`src/rtl/fp_add_seq_pkg.sv`:
```
// Shared types and constants for the sequential single-precision adder.
// Latency: n/a (declarations and a combinational unpack helper only).
// Backpressure: n/a.
package fp_add_seq_pkg;

    typedef enum logic [2:0] {
        IDLE,
        ALIGN,
        ADD,
        NORM,
        DONE
    } state_t;

    localparam int          EXP_MAX     = 255;
    localparam logic [31:0] QNAN        = 32'h7FC0_0000;
    localparam logic [4:0]  LZC_ALLZERO = 5'd31;

    typedef struct packed {
        logic        sign;
        logic [7:0]  exp;
        logic [23:0] mant;     // hidden bit included; zero when flushed
        logic        is_zero;  // exp==0: zeros and denormals alike
        logic        is_inf;
        logic        is_nan;
    } fp_unpk_t;

    function automatic fp_unpk_t unpack(input logic [31:0] v);
        fp_unpk_t u;
        u.sign    = v[31];
        u.exp     = v[30:23];
        u.is_zero = (v[30:23] == 8'h00);
        u.is_inf  = (v[30:23] == 8'hFF) && (v[22:0] == 23'd0);
        u.is_nan  = (v[30:23] == 8'hFF) && (v[22:0] != 23'd0);
        u.mant    = u.is_zero ? 24'd0 : {1'b1, v[22:0]};
        return u;
    endfunction

endpackage

```
`src/rtl/fp_add_seq_if.sv`:
```
// Operand/result handshake bundle for fp_add_seq.
// Latency: n/a (wires only).
// Backpressure: in_valid/in_ready on operands, out_valid/out_ready on the sum.
// master: operand source + result consumer; slave: the adder.
interface fp_add_seq_if;
    logic        in_valid;
    logic        in_ready;
    logic [31:0] a;
    logic [31:0] b;
    logic        out_valid;
    logic        out_ready;
    logic [31:0] sum;

    modport master (
        output in_valid, a, b, out_ready,
        input  in_ready, out_valid, sum
    );

    modport slave (
        input  in_valid, a, b, out_ready,
        output in_ready, out_valid, sum
    );
endinterface

```
`src/rtl/encoder_25x5.sv`:
```
// Leading-zero count of a 25-bit word; 31 means the word is all zero.
// Latency: combinational.
// Backpressure: none.
// Ports: din (25-bit word), lz (count of zeros above the most significant one).
module encoder_25x5
    import fp_add_seq_pkg::*;
(
    input  logic [24:0] din,
    output logic [4:0]  lz
);

    // Ascending scan: the highest set bit is the last one to write lz.
    always_comb begin
        lz = LZC_ALLZERO;
        for (int i = 0; i < 25; i++) begin
            if (din[i]) begin
                lz = 5'(24 - i);
            end
        end
    end

endmodule

```
`src/rtl/fp_add_seq.sv`:
```
// Sequential IEEE-754 single add: IDLE -> ALIGN -> ADD -> NORM -> DONE, truncating rounding.
// Latency: sum presented 4 edges after the accept edge; at most one operation every 5 cycles.
// Backpressure: in_ready only in IDLE; sum/out_valid held in DONE until out_ready.
// Ports: clk, rst (sync, active high), io (slave handshake bundle), busy (not IDLE),
//        op_count (handed-off results, wraps).
module fp_add_seq
    import fp_add_seq_pkg::*;
#(
    parameter int EXP_W  = 8,
    parameter int FRAC_W = 23,
    parameter int CNT_W  = 16
) (
    input  logic             clk,
    input  logic             rst,
    fp_add_seq_if.slave      io,
    output logic             busy,
    output logic [CNT_W-1:0] op_count
);

    localparam int MANT_W = FRAC_W + 1;
    localparam int RES_W  = FRAC_W + 2;
    localparam logic signed [EXP_W+1:0] E_MAX = (EXP_W + 2)'(EXP_MAX);

    state_t              state_q, state_d;
    logic [31:0]         a_q, b_q;
    logic [MANT_W-1:0]   ml_q, ms_q;
    logic [EXP_W-1:0]    expl_q;
    logic                sign_q, sub_q, spec_q;
    logic [31:0]         spec_val_q;
    logic [RES_W-1:0]    res_q;
    logic [31:0]         sum_q;
    logic [CNT_W-1:0]    cnt_q;
    logic [4:0]          lz;

    // ---------------- ALIGN: unpack, order by magnitude, shift smaller ----------------
    fp_unpk_t            ua, ub;
    logic                a_ge;
    logic                l_sign;
    logic [EXP_W-1:0]    l_exp, s_exp, d;
    logic [MANT_W-1:0]   l_mant, s_mant, ms_al;
    logic                spec_d;
    logic [31:0]         spec_val_d;

    always_comb begin
        ua     = unpack(a_q);
        ub     = unpack(b_q);
        // {exp, mant} orders magnitudes because mant carries the hidden bit.
        a_ge   = {ua.exp, ua.mant} >= {ub.exp, ub.mant};
        l_sign = a_ge ? ua.sign : ub.sign;
        l_exp  = a_ge ? ua.exp  : ub.exp;
        l_mant = a_ge ? ua.mant : ub.mant;
        s_exp  = a_ge ? ub.exp  : ua.exp;
        s_mant = a_ge ? ub.mant : ua.mant;
        d      = l_exp - s_exp;
        ms_al  = (d >= 8'd25) ? '0 : (s_mant >> d);

        spec_d     = 1'b1;
        spec_val_d = '0;
        if (ua.is_nan || ub.is_nan || (ua.is_inf && ub.is_inf && (ua.sign != ub.sign))) begin
            spec_val_d = QNAN;
        end else if (ua.is_inf) begin
            spec_val_d = {ua.sign, {EXP_W{1'b1}}, {FRAC_W{1'b0}}};
        end else if (ub.is_inf) begin
            spec_val_d = {ub.sign, {EXP_W{1'b1}}, {FRAC_W{1'b0}}};
        end else if (ua.is_zero && ub.is_zero) begin
            spec_val_d = {ua.sign & ub.sign, 31'd0};
        end else begin
            spec_d = 1'b0;
        end
    end

    // ---------------- NORM: renormalise the ADD result ----------------
    encoder_25x5 u_lzc (
        .din (res_q),
        .lz  (lz)
    );

    logic signed [EXP_W+1:0] e_n;
    logic [FRAC_W-1:0]       frac_n;
    logic [31:0]             norm_sum;

    always_comb begin
        e_n      = '0;
        frac_n   = '0;
        norm_sum = '0;
        if (spec_q) begin
            norm_sum = spec_val_q;
        end else if (lz == LZC_ALLZERO) begin
            norm_sum = '0;      // exact cancellation is always +0
        end else begin
            if (lz == 5'd0) begin
                // carry out of the hidden-bit position
                frac_n = res_q[FRAC_W:1];
                e_n    = $signed({2'b00, expl_q} + {{(EXP_W + 1){1'b0}}, 1'b1});
            end else begin
                frac_n = FRAC_W'(res_q << (lz - 5'd1));
                e_n    = $signed({2'b00, expl_q} - {{(EXP_W - 3){1'b0}}, lz - 5'd1});
            end
            if (e_n >= E_MAX) begin
                norm_sum = {sign_q, {EXP_W{1'b1}}, {FRAC_W{1'b0}}};
            end else if (e_n[EXP_W+1] || (e_n == '0)) begin
                norm_sum = {sign_q, 31'd0};
            end else begin
                norm_sum = {sign_q, e_n[EXP_W-1:0], frac_n};
            end
        end
    end

    // ---------------- FSM ----------------
    always_ff @(posedge clk) begin
        if (rst) begin
            state_q <= IDLE;
        end else begin
            state_q <= state_d;
        end
    end

    always_comb begin
        state_d = state_q;
        case (state_q)
            IDLE:    if (io.in_valid)  state_d = ALIGN;
            ALIGN:   state_d = ADD;
            ADD:     state_d = NORM;
            NORM:    state_d = DONE;
            DONE:    if (io.out_ready) state_d = IDLE;
            default: state_d = IDLE;
        endcase
    end

    // ---------------- datapath registers ----------------
    always_ff @(posedge clk) begin
        if (rst) begin
            a_q        <= '0;
            b_q        <= '0;
            ml_q       <= '0;
            ms_q       <= '0;
            expl_q     <= '0;
            sign_q     <= 1'b0;
            sub_q      <= 1'b0;
            spec_q     <= 1'b0;
            spec_val_q <= '0;
            res_q      <= '0;
            sum_q      <= '0;
            cnt_q      <= '0;
        end else begin
            case (state_q)
                IDLE: begin
                    if (io.in_valid) begin
                        a_q <= io.a;
                        b_q <= io.b;
                    end
                end
                ALIGN: begin
                    ml_q       <= l_mant;
                    ms_q       <= ms_al;
                    expl_q     <= l_exp;
                    sign_q     <= l_sign;
                    sub_q      <= ua.sign ^ ub.sign;
                    spec_q     <= spec_d;
                    spec_val_q <= spec_val_d;
                end
                ADD: begin
                    // Swap guarantees ml >= ms, so the difference never goes negative.
                    res_q <= sub_q ? ({1'b0, ml_q} - {1'b0, ms_q})
                                   : ({1'b0, ml_q} + {1'b0, ms_q});
                end
                NORM: begin
                    sum_q <= norm_sum;
                end
                DONE: begin
                    if (io.out_ready) begin
                        cnt_q <= cnt_q + CNT_W'(1);
                    end
                end
                default: ;
            endcase
        end
    end

    assign io.in_ready  = (state_q == IDLE);
    assign io.out_valid = (state_q == DONE);
    assign io.sum       = sum_q;
    assign busy         = (state_q != IDLE);
    assign op_count     = cnt_q;

endmodule

```
`src/flat_wrapper.sv`:
```
// flat-port wrapper written by rule: the top's interface ports become plain ports
module fp_add_seq_flat import fp_add_seq_pkg::*;
#(
    parameter int EXP_W  = 8,
    parameter int FRAC_W = 23,
    parameter int CNT_W  = 16
)
  (clk, rst, busy, op_count, io_in_valid, io_a, io_b, io_out_ready, io_in_ready, io_out_valid, io_sum);
  fp_add_seq_if io_i ();
  input  logic clk;
  input  logic rst;
  output logic busy;
  output logic [CNT_W-1:0] op_count;
  input wire logic [$bits(io_i.in_valid)-1:0] io_in_valid;
  input wire logic [$bits(io_i.a)-1:0] io_a;
  input wire logic [$bits(io_i.b)-1:0] io_b;
  input wire logic [$bits(io_i.out_ready)-1:0] io_out_ready;
  output wire logic [$bits(io_i.in_ready)-1:0] io_in_ready;
  output wire logic [$bits(io_i.out_valid)-1:0] io_out_valid;
  output wire logic [$bits(io_i.sum)-1:0] io_sum;
  assign io_i.in_valid = io_in_valid;
  assign io_i.a = io_a;
  assign io_i.b = io_b;
  assign io_i.out_ready = io_out_ready;
  assign io_in_ready = io_i.in_ready;
  assign io_out_valid = io_i.out_valid;
  assign io_sum = io_i.sum;
  fp_add_seq #(.EXP_W(EXP_W), .FRAC_W(FRAC_W), .CNT_W(CNT_W)) u_core (.clk(clk), .rst(rst), .io(io_i), .busy(busy), .op_count(op_count));
endmodule
```
`config.mk`:
```
export PLATFORM = ihp-sg13g2
export DESIGN_NAME = fp_add_seq_flat
export DESIGN_NICKNAME = d
export VERILOG_FILES = /design/src/rtl/fp_add_seq_pkg.sv /design/src/rtl/fp_add_seq_if.sv /design/src/rtl/encoder_25x5.sv /design/src/rtl/fp_add_seq.sv /design/src/flat_wrapper.sv
export SDC_FILE = /design/constraint.sdc
export NUM_CORES = 1
export LEC_CHECK = 0
export BUFFER_PORTS_ARGS = -buffer_cell sg13g2_buf_2
export CAP_MARGIN = 0
export CORE_ASPECT_RATIO = 0.7
export CORE_MARGIN = 20
export CORE_UTILIZATION = 45
export CTS_CLUSTER_DIAMETER = 50
export CTS_CLUSTER_SIZE = 6
export DETAILED_ROUTE_END_ITERATION = 8
export PLACE_DENSITY = 0.61
export SLEW_MARGIN = 25
export SYNTH_ARGS = -nofsm -noshare
export SYNTH_HDL_FRONTEND = slang
export SYNTH_SLANG_ARGS = --single-unit
export TNS_END_PERCENT = 1
```
`constraint.sdc`:
```
create_clock -name clk -period 2.9 [get_ports clk]
set_input_delay 0.58 -clock clk [delete_from_list [all_inputs] [get_ports clk]]
set_output_delay 0.58 -clock clk [all_outputs]
set_load 0.05 [all_outputs]
```
== Word level (Yosys, flattened, before mapping) ==
Cells that the tools add are included.

* $add $sub $neg: 7
* Order comparisons: 3
* Bitwise logic cells: 2
* Equality and inequality tests: 10
* Reductions and logical operators: 23
* Muxes and demuxes: 53
* Shifts and indexed selects: 2

{| class="wikitable"
|+ Operators with widths
! kind !! number
|-
| $mux W32 || 6
|-
| $mux W24 || 5
|-
| $mux W5 || 24
|-
| $mux W31 || 2
|-
| $logic_not A23 Y1 || 2
|-
| $reduce_bool A23 Y1 || 2
|-
| $ge A32 B32 Y1 || 1
|-
| $mux W10 || 3
|-
| $add A24 B24 Y25 || 1
|-
| $mux W25 || 1
|-
| $shl A25 B5 Y23 || 1
|-
| $sub A24 B24 Y25 || 1
|-
| $shr A24 B8 Y24 || 1
|-
| $mux W23 || 1
|-
| $add A16 B1 Y16 const B || 1
|-
| $eq A8 B8 Y1 const B || 2
|-
| $logic_not A8 Y1 || 2
|-
| $mux W8 || 2
|-
| $pmux W3 S5 || 1
|-
| $ge A10 B9 Y1 const B || 1
|-
| $logic_not A10 Y1 || 1
|-
| $add A8 B1 Y9 const B || 1
|-
| $mux W3 || 3
|-
| $sub A8 B5 Y9 || 1
|-
| other kinds (18) || 34
|}

* Bits in registers: 231
* Output and inout bits: 51
* Word-level logic and storage cells: 113
* Input port bits: 68

== Depth between registers and ports, before layout ==
Gate-level depths: netlist (run 1).

* Depth after elaboration: 36
* Depth in mapped cells: 26
* Gate-level depth less buffers: 17

== Modules after synthesis ==
Synthesis (run 1) repeated with hierarchy kept, for this count alone.

* Cell total of the unflattened synthesis: 2,253
* Area total of the unflattened synthesis: 30,137.7 um^2

{| class="wikitable"
|+ By module, submodules not included
! module !! sequential area each (um^2) !! area each (um^2) !! instances !! cells an instance
|-
| fp_add_seq || 9,895.7 || 29,586.1 || 1 || 2,198
|-
| encoder_25x5 || 0.0 || 551.6 || 1 || 55
|}

== Worst setup path after synthesis (run 1) ==
No wires, ideal clock.

* Path type: reg2reg
* From: register u_core.b_q[23]
* To: register u_core.ms_q[14]
* Library setup time: 0.128 ns
* Stages on the path, launching flop included: 26
* Path buffers: 8
* Data arrival time: 2.724 ns
* Slack: 0.048 ns
* Clock period less this slack: 2.852 ns
* Cells stage by stage: dfrbpq_1 -> buf_8 -> or4_1 -> buf_2 -> or2_1 -> buf_4 -> and2_1 -> buf_4 -> a21o_1 -> a221oi_1 -> a221oi_1 -> o21ai_1 -> o21ai_1 -> a221oi_1 -> buf_8 -> mux2_1 -> a22oi_1 -> buf_2 -> nand2_2 -> a21o_1 -> a22oi_1 -> buf_4 -> and2_1 -> buf_8 -> nand2_2 -> o21ai_1

* Longest elaborated chain between the ends: 7

{| class="wikitable"
|+ Ends and longest elaborated chain
! what !! line !! source
|-
| start: declaration || fp_add_seq.sv:25 || <nowiki>logic [31:0] a_q, b_q;</nowiki>
|-
| start signal: assignment || fp_add_seq.sv:150 || <nowiki>b_q <= io.b;</nowiki>
|-
| $logic_not A8 Y1 || fp_add_seq_pkg.sv:31 || <nowiki>u.is_zero = (v[30:23] == 8'h00);</nowiki>
|-
| $mux W24 || fp_add_seq_pkg.sv:34 || <nowiki>u.mant = u.is_zero ? 24'd0 : {1'b1, v[22:0]};</nowiki>
|-
| $ge A32 B32 Y1 || fp_add_seq.sv:48 || <nowiki>a_ge = {ua.exp, ua.mant} >= {ub.exp, ub.mant};</nowiki>
|-
| $mux W8, on equally long branches || fp_add_seq.sv:50, fp_add_seq.sv:52 ||
|-
| $sub A8 B8 Y8 || fp_add_seq.sv:54 || <nowiki>d = l_exp - s_exp;</nowiki>
|-
| $shr A24 B8 Y24 or $ge A8 B5 Y1 (tied branches) || fp_add_seq.sv:55 || <nowiki>ms_al = (d >= 8'd25) ? '0 : (s_mant >> d);</nowiki>
|-
| $mux W24 (*) || fp_add_seq.sv:55 ||
|-
| end signal: assignment || fp_add_seq.sv:155 || <nowiki>ms_q <= ms_al;</nowiki>
|-
| end: declaration || fp_add_seq.sv:26 || <nowiki>logic [MANT_W-1:0] ml_q, ms_q;</nowiki>
|}

Every way passes the cells marked *; elsewhere a longest branch is shown, timed or not.
A chain may end at the register's enable or synchronous reset.

== Worst setup path after layout (run 1) ==
* From: register u_core.a_q[23]
* To: register u_core.ms_q[3]

* Longest elaborated chain between the ends: 7

{| class="wikitable"
|+ Ends and longest elaborated chain
! what !! line !! source
|-
| start: declaration || fp_add_seq.sv:25 ||
|-
| start signal: assignment || fp_add_seq.sv:149 || <nowiki>a_q <= io.a;</nowiki>
|-
| $logic_not A8 Y1 || fp_add_seq_pkg.sv:31 ||
|-
| $mux W24 || fp_add_seq_pkg.sv:34 ||
|-
| $ge A32 B32 Y1 || fp_add_seq.sv:48 ||
|-
| $mux W8, on equally long branches || fp_add_seq.sv:50, fp_add_seq.sv:52 ||
|-
| $sub A8 B8 Y8 || fp_add_seq.sv:54 ||
|-
| $shr A24 B8 Y24 or $ge A8 B5 Y1 (tied branches) || fp_add_seq.sv:55 ||
|-
| $mux W24 (*) || fp_add_seq.sv:55 ||
|}

Marked as above.

==> metrics.txt, run 1 <==
Worst EP arrival=approximately 3.2 ns; Tcrit/Tclk final=106.0%; Inserted Diodes=0; PwrDens=487.0 nW/um^2; Mapped Cells=2200; placed instance count=2596; critical path's top delay family=compound AO/OA/AOI/OAI gates; Post-DP Area=32970 um^2; DR vias/cell=5.970; pin slew with the least headroom to its limit=0.6447 ns; count of different cell masters after synthesis=43; Ys Warns=1; IO Port Bufs=118; Hold/Removal Path Class=reg -> reg; Most Frequent Cell on Critical Path=o21ai_1; antenna violations before repair=0; reg2reg path depth=21; design area=between 30000 and 40000 um^2; core box area=65740 um^2; Hold Path Sink=u_core.io.sum[17]$_SDFFE_PP0P_; DRC violations left=0; vias in the first global route=16620; Clock Tree Buf Depth=3; vias=approximately 16000; fillcell total=between 3000 and 4000; Layout Cells excl Fill=2672; crit path max fanout=8; Max-slew headroom=74.29%; area delta synth->final=16.97%; CTS tree=built; worst-skew pair later-pin latency=0.27 ns; first-pass GRT wire length=109000 um; final hold violation count=0; post-layout min period=3.075 ns; DR iter-0 viols=926; DR WL/cell=25.86 um; worst reg-to-reg setup slack=-0.17 ns; final setup vio count=46; total wire length=between 60000 and 70000 um; CP max-delay cell=or4_1; CTS buffer count=48; Sink Count=between 200 and 250; max-fanout violation count=0; critical path capture point type=flop; Final Wtd Congestion=~0.53; outcome=finished with violations; IO Count=around 120; share of the synthesized area in the top cell type=around 32%; Routed Antenna Nets=0; violations in the final reports=negative setup slack; CP cell instances=or4_1 > buf_4 > buf_1 > o21ai_1 > a221oi_1 > a221oi_1 > o21ai_1 > a21o_1 > a22oi_1 > o21ai_1 > a221oi_1 > buf_4 > mux2_1 > xnor2_1 > buf_8 > buf_2 > o21ai_1 > nor2_1 > a21oi_2 > nand4_1 > nand2_1; # nets final=2728; Min-Delay Startpoint=u_core.io.sum[17]$_SDFFE_PP0P_; max_cap viols=0; Congestion Overflow GR=0; die height=~260 um; Synth area leaders=dfrbpq_1 32%, mux2_1 6.7%, nand2_1 6.5%; number of synthesized register bits=202; Root Buffer=buf_16; largest area contributor in the netlist=dfrbpq_1; Crit path buffers/inverters=5; Worst Setup Start Kind=flop; Req. time, crit path=3.04 ns; CTS clk-pin slew, worst paths=0.02 ns; Hold Path Depth=2; All-Layer GR Usage=about a tenth; die area=90500 um^2; starting density of the core=46.38%; reg2reg end=u_core.ms_q[3]$_SDFFE_PP0P_; hpwl dp=56620 um; unrepaired setup endpoints after global routing=true; WS Path Type=reg -> reg; Tap Count=0; Horiz. Die Dim=351.1 um; H-tree lvl count=3; setup ws final=-0.1746 ns; Synth Cell Area=30490 um^2; Setup crit start=u_core.a_q[23]$_SDFFE_PP0P_; Clock Skew=0.01001 ns; syn avg cell area=13.86 um^2; largest net degree at the start of global routing=9; 1st-pass router iterations=5; share of layout cells above drive strength 1=11.38%; FMAX=~330 MHz; max-slew violations=0; post-synthesis sequential area ratio=32.46%; reg2reg start=u_core.a_q[23]$_SDFFE_PP0P_; Pleak=2.067 uW; peak supply drop=between 0.01 and 0.015 V; max incr delay on CP=0.26 ns; row cnt=56
## worst reg2reg max path, stage by stage (launching register included)
cell and delay [ns]:
dfrbpq_1 0.17, or4_1 0.26, buf_4 0.11, buf_1 0.08, o21ai_1 0.11, a221oi_1 0.12
a221oi_1 0.11, o21ai_1 0.08, a21o_1 0.13, a22oi_1 0.09, o21ai_1 0.14, a221oi_1 0.19
buf_4 0.16, mux2_1 0.17, xnor2_1 0.12, buf_8 0.11, buf_2 0.09, o21ai_1 0.18
nor2_1 0.09, a21oi_2 0.14, nand4_1 0.20, nand2_1 0.08
## cell usage after synthesis, drive strengths merged
master / number
and4: 7
nor3: 75
and3: 19
xnor2: 74
or2: 27
nor4: 25
a21oi: 180
nor2b: 33
nand3b: 10
nor2: 245
or3: 6
tiehi: 1
mux2: 113
buf: 298
nand3: 45
mux4: 27
a22oi: 58
nand2: 274
or4: 11
nand4: 22
and2: 82
nand2b: 39
dfrbpq: 202
o21ai: 164
a221oi: 40
xor2: 30
inv: 71
a21o: 22
## power breakdown
group          switching [uW]  internal, uW  total (uW)
registers                 215          4080        4290
logic                    4930          4510        9430
clock network            1070          2570        3640
total                    6210         11200       17400
## placed cells by master, fill, tap and decap left out, types with 4 or more instances in the layout
cell / count
inv_1: 71
nand4_1: 22
or2_2: 4
and2_1: 77
xnor2_1: 74
buf_4: 12
nor4_2: 5
buf_8: 20
buf_2: 157
or4_1: 11
nor2_1: 242
mux4_1: 27
a21oi_2: 15
nand2_1: 271
o21ai_1: 164
and2_2: 5
a21o_1: 21
inv_2: 5
nand2b_1: 39
nor4_1: 20
nor3_2: 7
a22oi_1: 58
nor2b_1: 32
buf_1: 321
mux2_1: 112
inv_4: 4
nand3_1: 45
buf_16: 50
nor3_1: 68
a221oi_1: 40
and4_1: 4
and3_1: 17
nand3b_1: 10
tiehi: 202
dfrbpq_1: 199
a21oi_1: 165
xor2_1: 30
or2_1: 23
## sequential cells by signal, summed over array words and instances, names as in the netlist, 8 cells and up
register and count:
u_core.ml_q 24, u_core.a_q 32, u_core.res_q 25, u_core.b_q 32, u_core.expl_q 8, u_core.ms_q 24, u_core.io.sum 32, u_core.op_count 16
## metrics by stage
| stage | utilization (%) | setup WS [ns] | setup TNS [ns] | total power, uW | hold WS, ns |
|---|---|---|---|---|---|
| after floorplan | - | 0.04790 | 0 | 11410 | 0.2882 |
| after global placement | 50.15 | -0.1372 | -2.556 | 13090 | 0.2764 |
| after detailed placement | 50.15 | -0.3209 | -6.663 | 13320 | 0.2798 |
| after CTS | 54.12 | -0.1536 | -3.450 | 17160 | 0.2841 |
| after global routing | 54.24 | -0.4225 | -16.22 | 18310 | 0.2954 |
| final | 54.24 | -0.1746 | -4.144 | 17370 | 0.2817 |
## cells by family (layout without fill, tap and decap cells)
group                     count (synthesis)  in the layout  share of synthesized area (%)
and+or+nand+nor                         920            920                          25.71
xor gates and xnor gates                104            104                          4.952
DFF                                     202            202                          32.46
buffers and inverters                   369            640                          11.53
other                                     1            202                        0.02381
AOI/OAI and AO/OA                       464            464                          15.23
muxes                                   140            140                          10.10
## per-layer routing
metal	part of all wire, %	up-vias	wire length, um	track usage, %
Metal1	-	8344	-	-
Metal2	47	7237	32390	21.58
Metal3	50	340	34840	18.43
Metal4	2.0	30	1366	0.02363
Metal5	0.70	-	484	0.1473
## how the worst max path moves through the flow
stage / slack [ns] / cells past startpoint / end
floorplan: 0.05 / 25 / u_core.ms_q[14]$_SDFFE_PP0P_
global placement: -0.14 / 21 / u_core.ms_q[5]$_SDFFE_PP0P_
detailed placement: -0.32 / 21 / u_core.res_q[23]$_SDFFE_PP0P_
CTS: -0.15 / 21 / u_core.res_q[24]$_SDFFE_PP0P_
global route: -0.42 / 22 / u_core.res_q[23]$_SDFFE_PP0P_
finish: -0.17 / 21 / u_core.ms_q[3]$_SDFFE_PP0P_
## cell type report
| class | count | area, um^2 | area share [%] |
|---|---|---|---|
| flip-flops and latches | 202 | 9901 | 27.77 |
| multi-input cells | 1628 | 17160 | 48.12 |
| repair buffers | 507 | 4351 | 12.20 |
| clock buffers | 53 | 2317 | 6.497 |
| inverters | 71 | 397.4 | 1.114 |
| tie cells | 202 | 1466 | 4.111 |
| clock inverters | 9 | 68.95 | 0.1933 |
## what timing repair did
| item | CTS | global route |
|---|---|---|
| pin swaps | 38 | 29 |
| hold buffers | 0 | 0 |
| resized for setup | 28 | 22 |
| setup endpoints to repair | 57 | 68 |
| setup buffers | 14 | 1 |
(Power assumes the default switching activity.)
==> inputs of run 2 (changes only) <==
--- a/config.mk
+++ b/config.mk
@@ -9,13 +9,14 @@
 export CAP_MARGIN = 0
 export CORE_ASPECT_RATIO = 0.7
 export CORE_MARGIN = 20
-export CORE_UTILIZATION = 45
+export CORE_UTILIZATION = 57
 export CTS_CLUSTER_DIAMETER = 50
 export CTS_CLUSTER_SIZE = 6
 export DETAILED_ROUTE_END_ITERATION = 8
-export PLACE_DENSITY = 0.61
+export PLACE_DENSITY = 0.8
 export SLEW_MARGIN = 25
 export SYNTH_ARGS = -nofsm -noshare
 export SYNTH_HDL_FRONTEND = slang
+export SYNTH_HIERARCHICAL = 1
 export SYNTH_SLANG_ARGS = --single-unit
 export TNS_END_PERCENT = 1
==> run 2 against run 1 <==
The run still ends with negative setup slack unresolved. Critical path depth increased by 1. Die area decreased by 19%. Final area increased by 1.4%.
==> metrics.txt, run 2 <==
hpwl dp=59340 um (+4.8%); Metal2 Wirelength=33760 um (+4.2%); reg2reg end=u_core/ms_q[6]$_SDFFE_PP0P_; Ys Warns=5 (+4); worst-skew pair later-pin latency=0.32 ns (+0.05 ns); critical path capture point type=flop; Congestion Overflow GR=0 (unchanged); core box area=51890 um^2 (-21%); accumulated negative setup slack=-3.030 ns (+1.114 ns); Tcrit/Tclk final=106.2% (+0.16 points); share of layout cells above drive strength 1=11.67% (+0.29 points); Mapped Cells=2253 (+2.4%); Final Wtd Congestion=0.5769 (+8.2%); largest net degree at the start of global routing=9 (unchanged); DR WL/cell=26.59 um (+2.9%); pin slew with the least headroom to its limit=0.4241 ns (-0.2206 ns); Hold Path Sink=u_core/io.sum[1]$_SDFFE_PP0P_; post-layout min period=3.079 ns (+0.004763 ns); DR vias/cell=6.281 (+5.2%); reg2reg start=u_core/a_q[30]$_SDFFE_PP0P_; post-synthesis sequential area ratio=32.84% (+0.37 points); row cnt=50 (-11%); CTS clk-pin slew, worst paths=0.02 ns (about the same); vias=17540 (+10%); setup ws final=-0.1794 ns (-0.004763 ns); starting density of the core=58.08% (+12 points); Inserted Diodes=0 (unchanged); max-slew violations=0 (unchanged); commonest non-fill, non-tap cells in the layout=373 x buf_1, 284 x nor2_1, 283 x nand2_1; die height=232.4 um (-9.8%); pre-CTS setup slack=-0.1261 ns (+0.1949 ns); H-tree lvl count=3 (unchanged); DRC violations left=0 (unchanged); final setup vio count=28 (-39%); Post-DP Area=33450 um^2 (+1.5%); PwrDens=500.7 nW/um^2 (+2.8%); commonest non-fill, non-tap cell in the layout=buf_1; max_cap viols=0 (unchanged); ys flop type=dfrbpq_1; DR WL Metal4=4114 um (+200%); area delta synth->final=19.94%; vias in the first global route=17160 (+3.3%); largest area contributor in the netlist=dfrbpq_1; Hold/Removal Path Class=reg -> reg; DR iter-0 viols=1337 (+44%); Max-slew headroom=83.09% (+8.8 points); IO Port Bufs=118 (unchanged); Tap Count=0 (unchanged); violations in the final reports=negative setup slack; peak supply drop=0.01498 V (+20%); Worst EP arrival=3.25 ns (+0.04 ns); Routed Antenna Nets=0 (unchanged); Synth area leaders=dfrbpq_1 33%, nand2_1 6.9%, nor2_1 6.9%; Min-Delay Startpoint=u_core/io.sum[1]$_SDFFE_PP0P_; 1st-pass router iterations=5 (unchanged); Worst Setup Start Kind=flop; CP cell instances=or4_1 > buf_2 > buf_1 > nor2_1 > nor2_1 > a21oi_1 > nor3_1 > nand2_1 > nor3_1 > a221oi_1 > o21ai_1 > or2_1 > buf_8 > a21o_1 > a221oi_1 > a21oi_1 > buf_4 > buf_8 > a22oi_1 > mux2_1 > a21oi_1 > a221oi_1; Root Buffer=buf_8; Commonest cells post-synth=287 x nand2_1, 287 x nor2_1, 225 x buf_1; unrepaired setup endpoints after global routing=true; Clock Skew=0.01138 ns (+0.001369 ns); syn avg cell area=13.38 um^2 (-3.5%); die area=73170 um^2 (-19%); # nets final=2849 (+4.4%); CP max-delay cell=or4_1; design area=36150 um^2 (+1.4%); crit path max fanout=7 (-1); Horiz. Die Dim=314.8 um (-10%); Crit path buffers/inverters=5 (unchanged); critical path's top delay family=compound AO/OA/AOI/OAI gates; Metal3 Wirelength=35770 um (+2.6%); CTS buffer count=46 (-4.2%); Sink Count=202 (unchanged); IO Count=119 (unchanged); power consumption=18100 uW (+4.2%); Layout Utilization=69.67% (+15 points); worst reg-to-reg setup slack=-0.18 ns (about the same); antenna violations before repair=0 (unchanged); FMAX=324.7 MHz (-0.15%); All-Layer GR Usage=12.95% (+3.0 points); Synth Cell Area=30140 um^2 (-1.1%); reg2reg path depth=22 (+4.8%); max incr delay on CP=0.25 ns (about the same); Setup crit start=u_core/a_q[30]$_SDFFE_PP0P_; Pleak=1.201 uW (-42%); max-fanout violation count=0 (unchanged); WS Path Type=reg -> reg; fillcell total=2542 (-33%); Clock Tree Buf Depth=3 (unchanged); number of synthesized register bits=202 (unchanged); count of different cell masters after synthesis=38 (-12%); first-pass GRT wire length=114500 um (+5.0%); Hold Path Depth=2 (unchanged); top sig layer=Metal5; total wire length=74280 um (+7.5%); Req. time, crit path=3.07 ns (+0.03 ns); CTS Hold Bufs=0 (unchanged); outcome=finished with violations; CTS tree=built; final hold violation count=0 (unchanged); share of the synthesized area in the top cell type=32.84% (+0.37 points)
[run 2: worst max-delay path by stage]
stage / cells after the start / slack (ns) / endpoint
2_1_floorplan: 26 / 0.01 / u_core/ms_q[4]$_SDFFE_PP0P_
3_3_place_gp: 22 / -0.007 / u_core/ms_q[4]$_SDFFE_PP0P_
3_5_place_dp: 19 / -0.13 / u_core/res_q[24]$_SDFFE_PP0P_
4_1_cts: 21 / -0.06 / u_core/ms_q[6]$_SDFFE_PP0P_
5_1_grt: 23 / -0.36 / u_core/res_q[24]$_SDFFE_PP0P_
6_report: 22 / -0.18 / u_core/ms_q[6]$_SDFFE_PP0P_
[run 2: metrics by stage]
stage | hold WS, ns | instances
floorplan | 0.2883 | 2454
global placement | 0.2852 | 2692
detailed placement | 0.2947 | 2692
CTS | 0.3017 | 2784
global route | 0.3330 | 2793
finish | 0.3106 | 2793
[run 2: area by class of cell]
cell class / instances / area (um^2) / area share [%]
clock buffer: 50 / 2050 / 5.671
clock inverter: 10 / 67.13 / 0.1857
inverter: 60 / 333.9 / 0.9235
multi-input combinational: 1690 / 17460 / 48.29
sequential: 202 / 9916 / 27.43
tie: 202 / 1466 / 4.055
timing repair buffer: 579 / 4861 / 13.45
[run 2: cells by family (layout without fill, tap and decap cells)]
group | count (synthesis) | after routing | share of synthesized area [%]
AOI/OAI and AO/OA | 535 | 535 | 17.72
xor gates and xnor gates | 106 | 106 | 5.105
buffers and inverters | 360 | 699 | 9.524
DFF | 202 | 202 | 32.84
muxes | 108 | 108 | 8.687
other | 1 | 202 | 0.02408
and+or+nand+nor | 941 | 941 | 26.10
[run 2: power by group]
group	internal, uW	switching (uW)
sequential	4100	209
clock	2260	1020
combinational	4850	5660
[run 2: timing repair]
| action | 4_1_cts | 5_1_grt |
|---|---|---|
| setup buffers | 33 | 12 |
| endpoints found under the setup margin | 23 | 63 |
| resized for setup | 15 | 61 |
| pin swaps | 28 | 54 |
| hold endpoints to repair | 0 | 0 |
[run 2: worst reg2reg max path: cells and delay by family (launching register included)]
kind / cells / stage delay, ns
flip-flops: 1 / 0.19
multiplexers: 1 / 0.13
AO/OA/AOI/OAI: 9 / 1.18
buffers and inverters: 5 / 0.52
AND/OR/NAND/NOR: 7 / 0.92
[run 2: routing by layer]
metal	global-route usage (%)	up-vias
Metal5	0.06565	-
Metal4	0.4179	80
Metal3	22.97	876
Metal2	28.86	7894
Metal1	-	8692
==> inputs of run 3 (changes only) <==
--- a/config.mk
+++ b/config.mk
@@ -9,11 +9,11 @@
 export CAP_MARGIN = 0
 export CORE_ASPECT_RATIO = 0.7
 export CORE_MARGIN = 20
-export CORE_UTILIZATION = 57
+export CORE_UTILIZATION = 63
 export CTS_CLUSTER_DIAMETER = 50
 export CTS_CLUSTER_SIZE = 6
 export DETAILED_ROUTE_END_ITERATION = 8
-export PLACE_DENSITY = 0.8
+export PLACE_DENSITY = 0.84
 export SLEW_MARGIN = 25
 export SYNTH_ARGS = -nofsm -noshare
 export SYNTH_HDL_FRONTEND = slang
==> constraint.sdc (replaced) <==
create_clock -name clk -period 3.2 [get_ports clk]
set_input_delay 0.64 -clock clk [delete_from_list [all_inputs] [get_ports clk]]
set_output_delay 0.64 -clock clk [all_outputs]
set_load 0.05 [all_outputs]
==> run 3 against run 2 <==
The flow still finishes with violations (negative setup slack). Fmax decreased by 6.3%. Critical path depth is the same. Hold slack lost 0.013 ns. Setup slack better by 0.094 ns. First-iteration DRC count rose by 20%. Sequential cell count is the same. Final cell count fell by 5.0%. Non-clock buffer count shrank 138. Sequential share of layout area grew 0.84 points. Power down 10%. Register-to-register slack better by 0.09 ns. Critical path type unchanged. Critical endpoint is now u_core/ms_q[13]$_SDFFE_PP0P_. Largest power group unchanged.
==> metrics.txt, run 3 (synthesis gave the netlist of run 2 again) <==
peak supply drop=0.02575 V (+72%); Tap Count=0 (unchanged); H-tree lvl count=3 (unchanged); largest net degree at the start of global routing=9 (unchanged); Int Pwr=10010 uW (-11%); Inserted Diodes=0 (unchanged); DR vias/cell=6.566 (+4.5%); max-slew violations=0 (unchanged); die area=67220 um^2 (-8.1%); Clock Skew=0.01480 ns (+0.003420 ns); CTS clk-pin slew, worst paths=0.02 ns (about the same); Req. time, crit path=3.39 ns (+0.32 ns); violations in the final reports=negative setup slack; Flop pwr share=24.0% (+0.2 points); CTS buffer count=47 (+2.2%); Tcrit/Tclk final=102.7% (-3.5 points); commonest non-fill, non-tap cell in the layout=nor2_1; reg2reg path depth=22 (unchanged); vias=17430 (-0.67%); DR iter-0 viols=1600 (+20%); reg2reg end=u_core/ms_q[13]$_SDFFE_PP0P_; Hold Path Depth=2 (unchanged); final hold violation count=0 (unchanged); CTS tree=built; hpwl dp=56990 um (-4.0%); core box area=46390 um^2 (-11%); post-layout min period=3.286 ns (+0.2064 ns); total wire length=73270 um (-1.4%); max_cap viols=0 (unchanged); Clock Tree Buf Depth=3 (unchanged); die height=223 um (-4.0%); Max-slew headroom=84.04% (+0.96 points); placed instance count=2543 (-5.5%); 1st-pass router iterations=5 (unchanged); Routed Antenna Nets=0 (unchanged); Final Wtd Congestion=0.5761 (-0.14%); IO Count=119 (unchanged); part of the power in combinational logic=57.3% (-0.8 points); Sink Count=202 (unchanged); DR WL/cell=27.61 um (+3.8%); critical path capture point type=flop; antenna violations before repair=0 (unchanged); Post-DP Area=32230 um^2 (-3.7%); Root Buffer=buf_8; Hold/Removal Path Class=reg -> reg; area delta synth->final=16.36%; final setup vio count=10 (-64%); Worst Setup Start Kind=flop; Min-Delay Startpoint=u_core/io.sum[17]$_SDFFE_PP0P_; DRC violations left=0 (unchanged); vias in the first global route=16660 (-2.9%); worst-skew pair later-pin latency=0.31 ns (about the same); All-Layer GR Usage=13.92% (+0.98 points); P_sw=6286 uW (-8.8%); Worst EP arrival=3.48 ns (+0.23 ns); DR WL Metal4=5202 um (+26%); starting density of the core=64.97% (+6.9 points); share of layout cells above drive strength 1=11.30% (-0.37 points); unrepaired setup endpoints after global routing=true; Horiz. Die Dim=301.4 um (-4.3%); design area=35070 um^2 (-3.0%); Layout Cells excl Fill=2654 (-5.0%); setup ws final=-0.08577 ns (+0.09359 ns); FMAX=304.3 MHz (-6.3%); crit path max fanout=7 (unchanged); Pleak=0.9236 uW (-23%); pin slew with the least headroom to its limit=0.4001 ns (-0.02396 ns); Metal3 Wirelength=34650 um (-3.1%); worst reg-to-reg setup slack=-0.09 ns (+0.09 ns); WHS=0.2980 ns (-0.01269 ns); reg2reg start=u_core/a_q[26]$_SDFFE_PP0P_; outcome=finished with violations; WS Path Type=reg -> reg; IO Port Bufs=118 (unchanged); commonest non-fill, non-tap cells in the layout=282 x nor2_1, 280 x nand2_1, 270 x buf_1; Clk pwr share=18.7% (+0.6 points); row cnt=47 (-6.0%); first-pass GRT wire length=112100 um (-2.1%); pre-CTS setup slack=-0.08662 ns (+0.03944 ns); Congestion Overflow GR=0 (unchanged); Sw Ratio=38.57% (+0.50 points); max-fanout violation count=0 (unchanged); Metal2 Wirelength=32510 um (-3.7%); PwrDens=464.8 nW/um^2 (-7.2%); # nets final=2712 (-4.8%); Hold Path Sink=u_core/io.sum[17]$_SDFFE_PP0P_
==> run 3: power groups by stage <==
stage | Clock [uW] | Combinational (uW) | Sequential, uW
3_5_place_dp | 0 | 8660 | 3920
6_report | 3050 | 9340 | 3910
2_1_floorplan | 0 | 7030 | 3820
4_1_cts | 3060 | 8770 | 3900
3_3_place_gp | 0 | 8350 | 3910
5_1_grt | 3160 | 10000 | 3930
==> run 3: repair_timing <==
| item | in CTS | in global routing |
|---|---|---|
| gates resized for setup | 6 | 73 |
| setup endpoints to repair | 25 | 49 |
| hold buffers | 0 | 0 |
| setup buffers | 4 | 48 |
| pin swaps | 3 | 49 |
==> run 3: cell type report <==
type | count | area (um^2)
Timing Repair Buffer | 441 | 3707
Tie cell | 202 | 1466
Clock inverter | 6 | 47.17
Sequential cell | 202 | 9912
Clock buffer | 53 | 2121
Inverter | 60 | 328.4
Multi-Input combinational cell | 1690 | 17490
Fill cell | 2080 | 11320
==> run 3: layer usage <==
layer / vias to the layer above / GRT usage (%) / part of all wire (%)
Metal3: 1095 / 24.54 / 47
Metal4: 94 / 0.2467 / 7.1
Metal5: - / 0.2875 / 1.2
Metal2: 7841 / 31.26 / 44
Metal1: 8395 / - / -
==> run 3: through the flow <==
step           setup TNS [ns]  total power [uW]  util, %
4_1_cts              -0.02481             15730    74.26
3_5_place_dp           -1.091             12580    69.47
5_1_grt                -3.911             17090    75.60
3_3_place_gp                0             12260    69.47
6_report              -0.3889             16300    75.60
2_1_floorplan               0             10850        -
==> run 3: worst max path at each step <==
stage / depth (start not counted) / start / end
floorplan: 24 / u_core/a_q[27]$_SDFFE_PP0P_ / u_core/ms_q[7]$_SDFFE_PP0P_
global placement: 22 / u_core/a_q[24]$_SDFFE_PP0P_ / u_core/ms_q[0]$_SDFFE_PP0P_
detailed placement: 23 / u_core/res_q[4]$_SDFFE_PP0P_ / u_core/io.sum[10]$_SDFFE_PP0P_
CTS: 23 / u_core/a_q[23]$_SDFFE_PP0P_ / u_core/ms_q[3]$_SDFFE_PP0P_
global route: 22 / u_core/a_q[26]$_SDFFE_PP0P_ / u_core/ms_q[13]$_SDFFE_PP0P_
finish: 22 / u_core/a_q[26]$_SDFFE_PP0P_ / u_core/ms_q[13]$_SDFFE_PP0P_
==> run 3: worst max-delay path, stage by stage, from the launching register on <==
cell and delay (ns):
dfrbpq_1 0.18, or4_2 0.35, buf_1 0.11, o21ai_1 0.11, a22oi_1 0.10, a221oi_1 0.15
o21ai_1 0.12, buf_1 0.09, a22oi_1 0.09, nor3_1 0.08, o21ai_1 0.14, a21oi_2 0.15
or2_2 0.21, buf_2 0.13, mux2_1 0.18, xnor2_1 0.13, nand3b_1 0.11, buf_4 0.12
nor3_1 0.17, buf_2 0.18, nand2_1 0.08, o21ai_1 0.11, or2_1 0.09
